--- config.mk ---
export PLATFORM = ihp-sg13g2
export DESIGN_NAME = led_channel_ctl
export DESIGN_NICKNAME = d
export VERILOG_FILES = /design/src/rtl/channel_ctl_pkg.sv /design/src/rtl/led_regfile.sv /design/src/rtl/led_channel_ctl.sv
export SDC_FILE = /design/constraint.sdc
export NUM_CORES = 1
export LEC_CHECK = 0
export BUFFER_PORTS_ARGS = -buffer_cell sg13g2_buf_1
export CORE_UTILIZATION = 35
export CTS_CLUSTER_SIZE = 8
export DETAILED_ROUTE_END_ITERATION = 8
export PLACE_DENSITY = 0.59
export REMOVE_ABC_BUFFERS = 1
export SLEW_MARGIN = 20
export SYNTH_ARGS = -nofsm -noshare
export SYNTH_HDL_FRONTEND = slang
export SYNTH_SLANG_ARGS = --single-unit
--- constraint.sdc ---
create_clock -name clk_i -period 2.7 [get_ports clk_i]
set_input_delay 0.27 -clock clk_i [delete_from_list [all_inputs] [get_ports clk_i]]
set_output_delay 0.27 -clock clk_i [all_outputs]
set_load 0.05 [all_outputs]
--- src/rtl/channel_ctl_pkg.sv ---
// Shared types for the LED channel controller: SPI command codes, decoder
// states and configuration register indices.
package channel_ctl_pkg;

  typedef enum logic [7:0] {
    CMD_CONF_WR = 8'h2A,
    CMD_ADDR_WR = 8'h2B,
    CMD_DATA_WR = 8'h2C,
    CMD_CONF_RD = 8'h2D
  } cmd_e;

  typedef enum logic [2:0] {
    ST_IDLE    = 3'd0,
    ST_CONF_WR = 3'd1,
    ST_CONF_RD = 3'd2,
    ST_ADDR_WR = 3'd3,
    ST_DATA_WR = 3'd4,
    ST_DONE    = 3'd5
  } state_e;

  localparam logic [2:0] REG_T0H      = 3'd0;
  localparam logic [2:0] REG_T0L      = 3'd1;
  localparam logic [2:0] REG_T1H      = 3'd2;
  localparam logic [2:0] REG_T1L      = 3'd3;
  localparam logic [2:0] REG_CHAN_LEN = 3'd4;
  localparam logic [2:0] REG_CHAN_CNT = 3'd5;
  localparam logic [2:0] NUM_REGS     = 3'd6;

endpackage

--- src/rtl/led_regfile.sv ---
// Six 8-bit timing/geometry registers with a combinational read port.
// Addresses 6 and 7 read as zero and drop writes.
module led_regfile
  import channel_ctl_pkg::*;
(
  input  logic       clk_i,
  input  logic       rst_n_i,
  input  logic [2:0] rd_addr_i,
  input  logic       wr_en_i,
  input  logic [2:0] wr_addr_i,
  input  logic [7:0] wr_data_i,
  output logic [7:0] rd_data_o,
  output logic [7:0] t0h_o,
  output logic [7:0] t0l_o,
  output logic [7:0] t1h_o,
  output logic [7:0] t1l_o,
  output logic [7:0] chan_len_o,
  output logic [3:0] chan_cnt_o
);

  logic [7:0] t0h_q, t0l_q, t1h_q, t1l_q, chan_len_q;
  logic [3:0] chan_cnt_q;

  always_ff @(posedge clk_i or negedge rst_n_i) begin
    if (!rst_n_i) begin
      t0h_q      <= 8'h00;
      t0l_q      <= 8'h00;
      t1h_q      <= 8'h00;
      t1l_q      <= 8'h00;
      chan_len_q <= 8'h00;
      chan_cnt_q <= 4'h0;
    end else if (wr_en_i) begin
      case (wr_addr_i)
        REG_T0H:      t0h_q      <= wr_data_i;
        REG_T0L:      t0l_q      <= wr_data_i;
        REG_T1H:      t1h_q      <= wr_data_i;
        REG_T1L:      t1l_q      <= wr_data_i;
        REG_CHAN_LEN: chan_len_q <= wr_data_i;
        REG_CHAN_CNT: chan_cnt_q <= wr_data_i[3:0];
        default: ;
      endcase
    end
  end

  always_comb begin
    rd_data_o = 8'h00;
    case (rd_addr_i)
      REG_T0H:      rd_data_o = t0h_q;
      REG_T0L:      rd_data_o = t0l_q;
      REG_T1H:      rd_data_o = t1h_q;
      REG_T1L:      rd_data_o = t1l_q;
      REG_CHAN_LEN: rd_data_o = chan_len_q;
      REG_CHAN_CNT: rd_data_o = {4'h0, chan_cnt_q};
      default: ;
    endcase
  end

  assign t0h_o      = t0h_q;
  assign t0l_o      = t0l_q;
  assign t1h_o      = t1h_q;
  assign t1l_o      = t1l_q;
  assign chan_len_o = chan_len_q;
  assign chan_cnt_o = chan_cnt_q;

endmodule

--- src/rtl/led_channel_ctl.sv ---
// SPI byte-stream decoder: command FSM, config register access and LED RAM
// write sequencing. Define CHANNEL_CTL_CONF_RD_EN to enable register readback.
// Handshake: spi_byte_vld_i is a single-cycle strobe with no back-pressure;
// every strobed byte is consumed in its cycle and any RAM write it causes
// appears on the ram_wr_* outputs for exactly the following cycle.
module led_channel_ctl
  import channel_ctl_pkg::*;
#(
  parameter int CHAN_NUM = 16,
  parameter int ADDR_W   = 8
) (
  input  logic                clk_i,
  input  logic                rst_n_i,
  input  logic                dc_i,
  input  logic                spi_byte_vld_i,
  input  logic [7:0]          spi_byte_data_i,
  output logic [7:0]          reg_rd_data_o,
  output logic [7:0]          reg_t0h_o,
  output logic [7:0]          reg_t0l_o,
  output logic [7:0]          reg_t1h_o,
  output logic [7:0]          reg_t1l_o,
  output logic [7:0]          reg_chan_len_o,
  output logic [3:0]          reg_chan_cnt_o,
  output logic [CHAN_NUM-1:0] ram_wr_en_o,
  output logic [ADDR_W-1:0]   ram_wr_addr_o,
  output logic [3:0]          ram_wr_byte_en_o,
  output logic [7:0]          ram_wr_data_o,
  output logic                ram_wr_done_o,
  output logic [2:0]          dbg_state_o
);

  state_e              state_q, state_d;
  logic [1:0]          lane_q;
  logic [ADDR_W-1:0]   led_q;
  logic [3:0]          chan_q;
  logic [2:0]          wr_idx_q;
  logic [CHAN_NUM-1:0] wr_en_q;
  logic [ADDR_W-1:0]   wr_addr_q;
  logic [3:0]          wr_be_q;
  logic [7:0]          wr_data_q;
  logic                done_q;
  logic [2:0]          rd_addr;

  logic cmd_vld, data_vld, lane_last, led_last, chan_last, frame_last;

  assign cmd_vld    = spi_byte_vld_i & ~dc_i;
  assign data_vld   = spi_byte_vld_i & dc_i;
  assign lane_last  = (state_q == ST_ADDR_WR) || (lane_q == 2'd2);
  assign led_last   = (led_q == ADDR_W'(reg_chan_len_o));
  assign chan_last  = (chan_q == reg_chan_cnt_o);
  assign frame_last = lane_last && led_last && chan_last;

  always_comb begin
    state_d = ST_IDLE;
    case (spi_byte_data_i)
      CMD_CONF_WR: state_d = ST_CONF_WR;
      CMD_ADDR_WR: state_d = ST_ADDR_WR;
      CMD_DATA_WR: state_d = ST_DATA_WR;
`ifdef CHANNEL_CTL_CONF_RD_EN
      CMD_CONF_RD: state_d = ST_CONF_RD;
`endif
      default: ;
    endcase
  end

`ifdef CHANNEL_CTL_CONF_RD_EN
  logic [2:0] rd_ptr_q;
  assign rd_addr = rd_ptr_q;
`else
  // Unmapped address 6 always reads zero, so readback is constant 0x00.
  assign rd_addr = 3'd6;
`endif

  always_ff @(posedge clk_i or negedge rst_n_i) begin
    if (!rst_n_i) begin
      state_q   <= ST_IDLE;
      lane_q    <= 2'd0;
      led_q     <= '0;
      chan_q    <= 4'd0;
      wr_idx_q  <= 3'd0;
      wr_en_q   <= '0;
      wr_addr_q <= '0;
      wr_be_q   <= 4'd0;
      wr_data_q <= 8'h00;
      done_q    <= 1'b0;
`ifdef CHANNEL_CTL_CONF_RD_EN
      rd_ptr_q  <= 3'd0;
`endif
    end else begin
      wr_en_q   <= '0;
      wr_addr_q <= '0;
      wr_be_q   <= 4'd0;
      wr_data_q <= 8'h00;
      done_q    <= 1'b0;
      if (cmd_vld) begin
        state_q  <= state_d;
        lane_q   <= 2'd0;
        led_q    <= '0;
        chan_q   <= 4'd0;
        wr_idx_q <= 3'd0;
`ifdef CHANNEL_CTL_CONF_RD_EN
        rd_ptr_q <= 3'd0;
`endif
      end else if (data_vld) begin
        case (state_q)
          ST_CONF_WR: if (wr_idx_q != NUM_REGS) wr_idx_q <= wr_idx_q + 3'd1;
`ifdef CHANNEL_CTL_CONF_RD_EN
          ST_CONF_RD: rd_ptr_q <= rd_ptr_q + 3'd1;
`endif
          ST_ADDR_WR, ST_DATA_WR: begin
            wr_en_q   <= CHAN_NUM'(1) << chan_q;
            wr_addr_q <= led_q;
            wr_be_q   <= (state_q == ST_ADDR_WR) ? 4'b1000 : (4'b0001 << lane_q);
            wr_data_q <= spi_byte_data_i;
            done_q    <= frame_last && (state_q == ST_DATA_WR);
            // Lane is innermost, then LED, then channel; each wraps on carry.
            if (!lane_last) begin
              lane_q <= lane_q + 2'd1;
            end else begin
              lane_q <= 2'd0;
              if (!led_last) begin
                led_q <= led_q + 1'b1;
              end else begin
                led_q <= '0;
                if (!chan_last) begin
                  chan_q <= chan_q + 4'd1;
                end else begin
                  chan_q  <= 4'd0;
                  state_q <= ST_DONE;
                end
              end
            end
          end
          default: ;
        endcase
      end
    end
  end

  led_regfile u_regfile (
    .clk_i      (clk_i),
    .rst_n_i    (rst_n_i),
    .rd_addr_i  (rd_addr),
    .wr_en_i    (data_vld && (state_q == ST_CONF_WR) && (wr_idx_q < NUM_REGS)),
    .wr_addr_i  (wr_idx_q),
    .wr_data_i  (spi_byte_data_i),
    .rd_data_o  (reg_rd_data_o),
    .t0h_o      (reg_t0h_o),
    .t0l_o      (reg_t0l_o),
    .t1h_o      (reg_t1h_o),
    .t1l_o      (reg_t1l_o),
    .chan_len_o (reg_chan_len_o),
    .chan_cnt_o (reg_chan_cnt_o)
  );

  assign ram_wr_en_o      = wr_en_q;
  assign ram_wr_addr_o    = wr_addr_q;
  assign ram_wr_byte_en_o = wr_be_q;
  assign ram_wr_data_o    = wr_data_q;
  assign ram_wr_done_o    = done_q;
  assign dbg_state_o      = state_q;

endmodule

==> key figures <==
Finish
  • Share of post-route cells with drive strength above 1: approximately 5.1%
  • Ant diodes: 0
  • Area grow syn2layout: 20.5%
  • Final Non-Filler Cells: 489
  • Nets: a little under 500

Detailed routing
  • Total Wirelength: roughly 15 mm
  • DRC viols: 0
  • Drt first pass iters: 4
  • Drt wl/cell: between 20 and 30 µm
  • Drt via density: 5.86
  • Vias: approximately 2900
  • Starting DRT DRC Count: 145
  • Detail Route Antenna Nets: 0

Pwr
  • Max IR drop VDD: roughly 3.2 mV
  • Total power: 4110 µW
  • Pleak: 0.801 µW
  • Power Density: about 440 nW/µm²

Die
  • Die W: approximately 180 µm
  • Num rows: 38
  • # Taps: 0
  • Ports: between 100 and 150
  • Core area: 21300 µm²
  • DIE AREA: between 30000 and 40000 µm²
  • Starting Density: a little over a third
  • Die height: ~180 µm

Synth
  • Netlist cell types: 31
  • Post-synth top area cell: dfrbpq_1
  • Sequential-to-total area share from yosys stat: between 60 and 70%
  • YS warnings: 1
  • FF+latch count, synth: roughly 100
  • Most used DFF post-synth: dfrbpq_1
  • Area share of the largest cell type after synthesis: a little under two thirds
  • Synth Area per Inst: between 20 and 25 µm²
  • Mux contribution to synthesized area: between 10 and 15%
  • Ranking of synthesized cells by area: dfrbpq_1, mux2_1, xor2_1, nor2_1, and2_1
  • XOR/XNOR Fraction of Synth Area: roughly 4%
  • Simple-gate share of the synthesized area: 15.7%
  • Synth Cell Area: 7730 µm²
  • Complex-gate fraction of the synthesized area: between 3 and 4%
  • Cells after Synth: approximately 350
  • Largest family of logic cells by synthesized area: simple AND/OR/NAND/NOR gates

Job
  • Max Cap Viol: 0

Global routing
  • Number of global-route vias before repair: slightly above 3000
  • Gr usage total: between 6 and 7%
  • Total gr overflow: 0
  • Largest net degree at the start of global routing: 17
  • Antenna violations before repair: 0
  • First-pass GRT wire length: 22.7 mm

Outcome
  • Violated checks: fanout limit
  • Outcome: finished with violations

Clock tree
  • Root buf cell: buf_8
  • CTS resizes: 0
  • Number of hold buffers added after CTS: 0
  • Clk slew on worst S/H paths: about 30 ps
  • Post-CTS Setup Inserts: 0
  • Clock Path Buffers: 2
  • CTS Sinks: 101
  • TritonCTS clock tree: built
  • Num CTS Buffers: 17
  • H-tree Lvls: 4
  • Clk Latency, worst-skew pair: 300 ps

Timing
  • Peak Freq: between 0.6 and 0.7 GHz
  • Tcrit/Tclk final: 53.8%
  • Final setup violation count: 0
  • Tmin final: roughly 1500 ps
  • RSZ-0062 raised after global routing: no
  • Max-slew violation count: 0
  • Max-fanout violation count: 1
  • Worst Max-Slew Pin Slew: 391 ps
  • Clock Skew: 7.79 ps
  • Relative slew margins: between 80% and 90%
  • Fin Setup TNS: 0 ps
  • Hold Fails Final Rpt: 0

Hold path
  • Tightest Hold Check Type: input port to flip-flop

Critical path
  • Flop2flop setup slack: roughly 1200 ps
  • CP max stage delay: 350 ps
  • Critical-path maximum fanout: 8
  • Worst-path cell chain: nand2_1 -> nor3_1 -> nand2b_1 -> nand2b_1 -> mux2_1
  • Slowest CP cell: nand2b_1
  • CP Launch Type: flip-flop
  • CP Class: flip-flop to flip-flop
  • Worst Setup End Kind: flip-flop
  • Top cell by count, worst path: nand2b_1
  • CP Data Required Time: about 2900 ps
  • Crit path DAT: about 1600 ps

Place
  • DP Wirelength: 11.5 mm
  • GPL Wtd Cong: around 0.55
  • Port bufs: between 90 and 100
  • # placed instances: 461
-- power breakdown --
part / total (µW) / internal, µW / switching [µW]
registers: 2290 / 2230 / 65.4
clock network: 1340 / 898 / 439
logic: 477 / 126 / 352
total: 4110 / 3250 / 856
-- logic make-up (layout without fill, tap and decap cells) --
kind of cell    Yosys count  in the layout
mux                      43             43
buf+inv                  28            157
compound gates           29             29
simple gates            130            130
flops                   101            101
xor+xnor                 21             21
other cells               1              8
-- layout by cell type, fill, tap and decap left out, drive strengths merged, types with 12 or more instances in the layout --
master and n:
buf 141, dfrbpq 101, mux2 43, nor2 35
and2 18, xor2 17, o21ai 16, inv 16
nand2 15, nor4 12
-- per-stage QoR --
| step | worst slack [ps] | util [%] | hold WS, ps | instance area (µm²) |
|---|---|---|---|---|
| floorplan | 1280 | - | 286 | 7610 |
| global placement | 1190 | 39.9 | 296 | 8510 |
| detailed placement | 1120 | 39.9 | 292 | 8510 |
| CTS | 1210 | 43.7 | 213 | 9320 |
| global route | 1070 | 43.7 | 202 | 9320 |
| finish | 1250 | 43.7 | 221 | 9320 |
-- cell type report --
cell class	count	area, µm²
fill	1269	12000
sequential	101	4950
multi-input combinational	223	2570
timing repair buffer	124	902
clock buffer	17	749
clock inverter	11	59.9
tie	8	58.1
inverter	5	29.0
-- worst max-delay path: cells and delay by family (launching register included) --
family,cells,cell delay (ps)
multiplexers,1,210
AND/OR/NAND/NOR,4,870
flip-flops,1,250
-- metal layers --
layer,track usage (%),vias up,wire length (µm)
Metal5,0,-,0
Metal1,-,1544,-
Metal3,10.4,43,7320
Metal4,0,0,225
Metal2,14.0,1277,7040
-- path summary, 6_finish.rpt --
| check | to | start | cells past startpoint |
|---|---|---|---|
| max | u_regfile.t0h_o[5]$_DFFE_PN0P_ | dbg_state_o[0]$_DFFE_PN0P_ | 5 |
| min | ram_wr_data_o[5]$_DFF_PN0_ | spi_byte_data_i[5] | 2 |
| max reg2reg | u_regfile.t0h_o[5]$_DFFE_PN0P_ | dbg_state_o[0]$_DFFE_PN0P_ | 5 |
| min reg2reg | u_regfile.t0l_o[3]$_DFFE_PN0P_ | u_regfile.t0l_o[3]$_DFFE_PN0P_ | 2 |
| max in group asynchronous | chan_q[1]$_DFFE_PN0P_ | rst_n_i | 4 |
| min in group asynchronous | u_regfile.t1l_o[4]$_DFFE_PN0P_ | rst_n_i | 1 |
-- cells in the mapped netlist (3+ instances only) --
cell and count:
xnor2_1 4, nor2_1 31, o21ai_1 16, inv_1 4, nor2_2 4, nand2_1 15
nor3_1 6, a21oi_1 8, and2_1 18, nor4_1 11, mux2_1 43, a22oi_1 3
nand2b_1 9, nand3_1 10, xor2_1 17, nand3b_1 4, or4_1 4, dfrbpq_1 101
buf_2 5, buf_1 18, or3_1 3, nand4_1 5, or2_1 4
-- sequential cells by signal, indices dropped and copies added, names as in the netlist --
register              cells
ram_wr_en_o              16
u_regfile.t1l_o           8
ram_wr_done_o             1
ram_wr_data_o             8
u_regfile.t0h_o           8
led_q                     8
lane_q                    2
u_regfile.chan_cnt_o      4
ram_wr_addr_o             8
chan_q                    4
ram_wr_byte_en_o          4
wr_idx_q                  3
u_regfile.t1h_o           8
dbg_state_o               3
u_regfile.t0l_o           8
u_regfile.chan_len_o      8
No activity file was read; power rests on OpenSTA's default activity.
